$ cat src/rtl/periph_bus_pkg.sv
// Shared types and defaults for the peripheral bus controller.
package periph_bus_pkg;

    typedef enum logic [1:0] {
        IDLE     = 2'd0,
        ISSUE    = 2'd1,
        WAIT_RSP = 2'd2,
        DONE     = 2'd3
    } state_t;

    localparam int          TIMEOUT_DEF  = 255;
    localparam logic [31:0] ERR_WORD_DEF = 32'hDEAD_BEEF;

endpackage

$ cat src/rtl/rr_arbiter2.sv
// Two-requester round-robin grant: on a tie, the requester not served last wins.
module rr_arbiter2 (
    input  logic [1:0] req,
    input  logic       last,
    output logic [1:0] gnt
);

    always_comb begin
        gnt = req;
        if (req == 2'b11) begin
            gnt = last ? 2'b01 : 2'b10;
        end
    end

endmodule

$ cat src/rtl/periph_bus_ctrl.sv
// Two-master to one-downstream bus controller: arbitrate, issue one command,
// wait for the response (or time out) and return it to the owning master.
module periph_bus_ctrl
    import periph_bus_pkg::*;
#(
    parameter int          TIMEOUT  = TIMEOUT_DEF,
    parameter logic [31:0] ERR_WORD = ERR_WORD_DEF
) (
    input  logic        clk,
    input  logic        rst,
    input  logic        m0_req,
    input  logic        m0_we,
    input  logic [3:0]  m0_addr,
    input  logic [31:0] m0_wdata,
    output logic        m0_ack,
    output logic [31:0] m0_rdata,
    output logic        m0_err,
    input  logic        m1_req,
    input  logic        m1_we,
    input  logic [3:0]  m1_addr,
    input  logic [31:0] m1_wdata,
    output logic        m1_ack,
    output logic [31:0] m1_rdata,
    output logic        m1_err,
    output logic        cmd_valid,
    output logic        cmd_write,
    output logic [3:0]  cmd_addr,
    output logic [31:0] cmd_data,
    input  logic        cmd_busy,
    input  logic        rsp_stb,
    input  logic [31:0] rsp_word
);

    localparam logic [7:0] TMO = 8'(TIMEOUT);

    state_t      state;
    logic [7:0]  timer;
    logic        last;
    logic        owner;
    logic [1:0]  gnt;
    logic [31:0] rsp_sel;
    logic        rsp_is_err;

    rr_arbiter2 u_arb (
        .req  ({m1_req, m0_req}),
        .last (last),
        .gnt  (gnt)
    );

    // A real response always beats a coincident timeout.
    assign rsp_sel    = rsp_stb ? rsp_word : ERR_WORD;
    assign rsp_is_err = !rsp_stb;

    always_ff @(posedge clk or negedge rst) begin
        if (!rst) begin
            state     <= IDLE;
            timer     <= '0;
            last      <= 1'b1;
            owner     <= 1'b0;
            cmd_valid <= 1'b0;
            cmd_write <= 1'b0;
            cmd_addr  <= '0;
            cmd_data  <= '0;
            m0_ack    <= 1'b0;
            m0_rdata  <= '0;
            m0_err    <= 1'b0;
            m1_ack    <= 1'b0;
            m1_rdata  <= '0;
            m1_err    <= 1'b0;
        end else begin
            unique case (state)
                IDLE: begin
                    if (|gnt) begin
                        owner     <= gnt[1];
                        cmd_write <= gnt[1] ? m1_we    : m0_we;
                        cmd_addr  <= gnt[1] ? m1_addr  : m0_addr;
                        cmd_data  <= gnt[1] ? m1_wdata : m0_wdata;
                        cmd_valid <= 1'b1;
                        timer     <= '0;
                        state     <= ISSUE;
                    end
                end
                ISSUE: begin
                    if (timer != TMO) timer <= timer + 8'd1;
                    if (!cmd_busy) begin
                        cmd_valid <= 1'b0;
                        state     <= WAIT_RSP;
                    end
                end
                WAIT_RSP: begin
                    if (timer != TMO) timer <= timer + 8'd1;
                    if (rsp_stb || timer == TMO) begin
                        m0_ack   <= !owner;
                        m1_ack   <= owner;
                        m0_rdata <= owner ? '0 : rsp_sel;
                        m1_rdata <= owner ? rsp_sel : '0;
                        m0_err   <= !owner && rsp_is_err;
                        m1_err   <= owner && rsp_is_err;
                        state    <= DONE;
                    end
                end
                DONE: begin
                    m0_ack   <= 1'b0;
                    m1_ack   <= 1'b0;
                    m0_rdata <= '0;
                    m1_rdata <= '0;
                    m0_err   <= 1'b0;
                    m1_err   <= 1'b0;
                    last     <= owner;
                    state    <= IDLE;
                end
                default: state <= IDLE;
            endcase
        end
    end

endmodule

$ cat config.mk
export PLATFORM = ihp-sg13g2
export DESIGN_NAME = periph_bus_ctrl
export DESIGN_NICKNAME = d
export VERILOG_FILES = /design/src/rtl/periph_bus_pkg.sv /design/src/rtl/rr_arbiter2.sv /design/src/rtl/periph_bus_ctrl.sv
export SDC_FILE = /design/constraint.sdc
export NUM_CORES = 1
export LEC_CHECK = 0
export BUFFER_PORTS_ARGS = -buffer_cell sg13g2_buf_4
export CAP_MARGIN = 30
export CORE_ASPECT_RATIO = 0.5
export CORE_MARGIN = 24
export CORE_UTILIZATION = 25
export DETAILED_ROUTE_END_ITERATION = 10
export PLACE_DENSITY = 0.44
export SETUP_SLACK_MARGIN = 0.15
export SYNTH_ARGS = -nofsm -noshare
export SYNTH_HDL_FRONTEND = slang
export SYNTH_SLANG_ARGS = --single-unit
$ cat constraint.sdc
create_clock -name clk -period 1.05 [get_ports clk]
set_input_delay 0.21 -clock clk [delete_from_list [all_inputs] [get_ports clk]]
set_output_delay 0.21 -clock clk [all_outputs]
set_load 0.01 [all_outputs]
# --- After elaboration in Yosys (flattened, before gate mapping) ---
# Index checks and enable logic that the tools add are counted.
word_totals:
  reg_bits: 118
  latch_bits: 0
  ram_bits: 0
  mem_bits_ro: 0
  inputBits: 112
  mem_count: 0
op_classes:
  n_addsub: 1
  mul: 0
  div_mod_pow: 0
  magnitude_cmp: 0
  eq_ne: 10
  shift: 0
  muxes: 30
  n_bitwise: 0
  reduce_logical: 16
ops:
  columns: ["operator", "n"]
  rows:
  - ["32-bit 2-to-1 mux", 6]
  - ["32-bit one-hot mux with 2 select lines", 2]
  - ["8-bit 2-to-1 mux", 2]
  - ["8-bit one-hot mux with 2 select lines", 1]
  - ["2-bit 2-to-1 mux", 5]
  - ["1-bit one-hot mux with 2 select lines", 5]
  - ["3-bit AND reduction", 3]
  - ["8-bit by 1-bit adder with 8-bit output, second input constant", 1]
  - ["8-bit equality test, second input constant", 1]
  - ["8-bit inequality test, second input constant", 1]
  - ["2-bit one-hot mux with 4 select lines", 1]
  - ["1-bit 2-to-1 mux", 7]
  - ["2-bit equality test, second input constant", 3]
  - ["2-bit inequality test, second input constant", 3]
  - ["2-bit nonzero test", 3]
  - ["4-bit 2-to-1 mux", 1]
  - ["2-bit AND reduction", 2]
  - ["2-bit OR reduction", 2]
  - ["2-bit by 1-bit equality test with 1-bit output, second input constant", 1]
  - ["1-bit logical AND", 2]
  - ["1-bit logical NOT", 2]
  - ["2-bit logical NOT", 1]
  - ["2-bit by 1-bit inequality test with 1-bit output, second input constant", 1]
  - ["1-bit logical OR", 1]

# --- Depth between registers and ports, before layout ---
logic_depth:
  ltp_word: 5
  depth_mapped: 7
  ltp_nobuf: 4

# --- By module ---
# From an unflattened synthesis, not the netlist that was laid out.
unflattened:
  hier_cells: 548
  area_unflattened_um2: 10059.0
modules_own_cells:
  columns: ["mod", "instances", "cells_each", "area_per_inst_um2", "seq_area_each_um2"]
  rows:
  - ["periph_bus_ctrl", 1, 544, 10026.3, 5780.7]
  - ["rr_arbiter2", 1, 4, 32.7, 0.0]

# --- Least setup slack after synthesis ---
# Ideal clock, no wire load.
synth_path:
  path_type: "register -> register"
  from: "register timer[6]"
  to: "register m0_rdata[18]"
  setup_time_ps: 119
  arrival_time_ps: 913
  required_ps: 931
  setup_slack_ps: 18
  stages_incl_launch_ff: 8
  path_cell_list: "dfrbpq_1 buf_8 and4_2 nand2_2 a21o_1 buf_8 buf_16 a21o_1"
synth_between:
  elab_chain_cells: 4
synth_lines:
  columns: ["item", "line", "source"]
  rows:
  - ["start, declared", "periph_bus_ctrl.sv:37", "logic [7:0] timer;"]
  - ["start signal, assigned", "periph_bus_ctrl.sv:84", "if (timer != TMO) timer <= timer + 8'd1;"]
  - ["start signal, assigned", "periph_bus_ctrl.sv:91", "if (timer != TMO) timer <= timer + 8'd1;"]
  - ["8-bit equality test", "periph_bus_ctrl.sv:92", "if (rsp_stb || timer == TMO) begin"]
  - ["1-bit logical OR", "periph_bus_ctrl.sv:92", null]
  - ["2-bit inequality test (no line)", null, null]
  - ["2-bit AND reduction (no line)", null, null]
  - ["end signal, assigned", "periph_bus_ctrl.sv:95", "m0_rdata <= owner ? '0 : rsp_sel;"]
  - ["end, declared", "periph_bus_ctrl.sv:16", "output logic [31:0] m0_rdata,"]
# No other way between the ends.
# A chain may end at the register's enable or synchronous reset.

# --- Worst setup path in the final report ---
layout_path:
  from: "register timer[4]"
  to: "register m0_rdata[26]"
# The elaborated chain is that of the path after synthesis.

==> qor.txt <==
status -> finished, violations left
failing checks -> fanout limit
Seq/Total Area, Yosys -> 54.6%
Metal2 Wirelength -> 18800 um
post-synth net total -> 648
leakage power -> 1630 nW
critical path class -> reg2reg
Initial DRC Count -> 200
maximum VDD drop -> 13.1 mV
WP buf/inv -> 1
DR pass1 iterations -> 4
Die W -> 339 um
# setup viols final -> 0
crit-path cells -> and4_2 > nand2_2 > a21o_2 > buf_8 > a21o_1
final worst-path cycle share -> 99.3%
Syn Inst Count -> 536
core area -> 40700 um^2
clk buf depth -> 3
max-fanout violation count -> 1
Worst Setup Start Kind -> register
RSZ-0062 raised after global routing -> yes
die area -> 65600 um^2
Final ANT Viol Nets -> 0
Sw Ratio -> 22.9%
NetSw -> 6.09 mW
Clock Power Share -> 33.9%
largest area contributor in the netlist -> dfrbpq_1
Worst setup EP type -> register
I/O pin count -> 218
mapped cell area -> 10600 um^2
Layout area overhead -> 66.1%
synth top area cells -> dfrbpq_1 (55%), mux2_1 (13%), o21ai_1 (4.4%), buf_8 (4.0%), a21o_1 (3.1%)
DRC viols -> 0
GPL Wtd Cong -> 0.526
delay-heaviest family, CP -> compound AO/OA/AOI/OAI gates
row cnt -> 37
DRT Wirelength -> 29800 um
clk sinks -> 118
clock period minus worst slack -> 1040 ps
Power Total -> 26.5 mW
clk_skew -> 11.7 ps
GRT Total Usage -> 5.97%
max incr delay on CP -> 230 ps
most frequent cells in the layout -> buf_4 (221), dfrbpq_1 (107), mux2_1 (74)
number of global-route vias before repair -> 5621
Syn Area/Cell -> 19.7 um^2
final std cells w/o fill -> 907
Slew Viols, Final -> 0
clk slew on worst S/H paths -> 20 ps
I/O Buffers -> 217
Initial Util -> 26.0%
hold buffers post-CTS -> 0
post-detail-place hpwl -> 24200 um
CP required -> 1210 ps
Root Buffer -> buf_16
xor and xnor area share after synthesis -> 0.274%
placed insts -> 820
WL Metal3 -> 10800 um
vias -> 4911
CP max FO -> 7
global-route wire length before repair -> 43900 um
total of max-cap violations -> 0
Metal4 wire len -> 178 um
Worst Tran Pin Value -> 231 ps
Via-to-Cell Ratio -> 5.41
diode count -> 0
yosys warns -> 1
fin util -> 43.2%
htree depth -> 5
Avg WL per Cell -> 32.8 um
Worst EP arrival -> 1210 ps
final net count -> 1011
CTS tree -> done
sequential power share -> 36.9%
crit path max-delay cell type -> a21o_2
remaining global-route overflow -> 0
Synth top area share -> 54.6%
tapcell count -> 0
internal power -> 20.4 mW
antenna violations before repair -> 0
Fmax achieved -> 959 MHz
Tightest Hold Check Type -> in2reg
post-synthesis cell type count -> 33
hold violation count in the final report -> 0
main combinational cell family by area after synthesis -> simple AND/OR/NAND/NOR gates
count of state elements after synthesis -> 118
Compound-Gate Fraction of Synth Area -> 8.69%
share of cells above drive strength 1 -> 44.1%
TritonCTS buffer count -> 49
post-synthesis mux area share -> 12.7%
Comb pwr share -> 29.2%
Power Dens Cells -> 1510 nW/um^2
largest net degree at the start of global routing -> 17
Die Span Y -> 193 um
Rel. slew slack -> 90.8%
commonest non-fill, non-tap cell in the layout -> buf_4
Clk Latency, worst-skew pair -> 290 ps
simple logic cell fraction of the synthesized area -> 14.3%
[path summary, 6_finish.rpt]
| check | startpoint | to | slack, ps | cells past startpoint |
|---|---|---|---|---|
| worst max-delay path | timer[4]$_DFFE_PN0P_ | m0_rdata[26]$_DFFE_PN0P_ | 7 | 5 |
| worst min-delay path | rsp_word[29] | m0_rdata[29]$_DFFE_PN0P_ | 90 | 3 |
| worst max register to register | timer[4]$_DFFE_PN0P_ | m0_rdata[26]$_DFFE_PN0P_ | 7 | 5 |
| worst min register to register | m1_rdata[31]$_DFFE_PN0P_ | m1_rdata[31]$_DFFE_PN0P_ | 300 | 2 |
| max in group asynchronous | rst | m1_rdata[3]$_DFFE_PN0P_ | 560 | 3 |
| min in group asynchronous | rst | m0_rdata[15]$_DFFE_PN0P_ | 160 | 1 |
[per-layer routing]
layer / vias up / GRT usage, % / part of all wire, %
Metal3: 25 / 8.20 / 36
Metal5: - / 0 / 0
Metal2: 2215 / 16.8 / 63
Metal1: 2671 / - / -
Metal4: 0 / 0 / 0.60
[power groups by stage]
stage / Sequential, mW / Combinational (mW) / Clock [mW]
after floorplan: 9.91 / 3.16 / 0
after global placement: 9.82 / 6.98 / 0
after detailed placement: 9.82 / 6.98 / 0
after CTS: 9.82 / 7.55 / 9.10
after global routing: 9.99 / 8.39 / 9.34
final: 9.79 / 7.73 / 9.00
[logic make-up (layout without fill, tap and decap cells)]
kind of cell,after synthesis,count (layout)
AOI/OAI and AO/OA,89,89
xor gates and xnor gates,2,2
buffers and inverters,88,459
DFF,118,118
muxes,74,74
and+or+nand+nor,165,165
[metrics by stage]
step	hold WS, ps	setup slack, ps	TNS, ps	instance area, um^2
after floorplan	264	27.5	0	10700
after CTS	60.3	-2.66	-6.34	17200
after global routing	55.3	-34.6	-273	17600
final	87.4	7.31	0	17600
after global placement	291	-64.7	-1810	14300
after detailed placement	294	-67.6	-2280	14300
[worst register-to-register path: stages (launching register included)]
cell	delay, ps
dfrbpq_2	190
and4_2	210
nand2_2	80
a21o_2	230
buf_8	120
a21o_1	110
[registers in the layout, summed over array words and instances (netlist names), 2 cells and up]
| register | cells |
|---|---|
| state | 2 |
| timer | 8 |
| cmd_addr | 4 |
| m0_rdata | 32 |
| m1_rdata | 32 |
| cmd_data | 32 |
[layout make-up]
class | instances | area, um^2
clock inverter | 10 | 54.4
inverter | 44 | 252
multi-input combinational | 330 | 4050
fill | 2394 | 23100
timing repair buffer | 356 | 5200
clock buffer | 49 | 2220
sequential | 118 | 5800
[cell usage after synthesis]
master,n
nor4_1,20
a221oi_1,1
xor2_1,1
a22oi_1,1
nor4_2,3
nor2_2,1
nand2_2,1
buf_4,8
buf_16,2
and4_2,2
and3_1,2
or2_1,2
nand4_1,4
mux2_1,74
a21oi_1,8
o21ai_1,51
nor2b_1,27
nand2b_1,3
buf_8,18
a21o_1,26
nor3_2,1
nand2_1,22
nor3_1,8
buf_1,13
nand3_1,30
and2_1,5
inv_1,44
dfrbpq_1,118
buf_2,3
a21oi_2,2
nor2_1,33
xnor2_1,1
and4_1,1
[timing repair]
action,CTS,global route
setup endpoints to repair,113,114
gates resized for setup,57,36
gates cloned,0,0
setup buffers,17,11
pin swaps,22,28
Note: power is estimated with default switching activity, not from simulation.
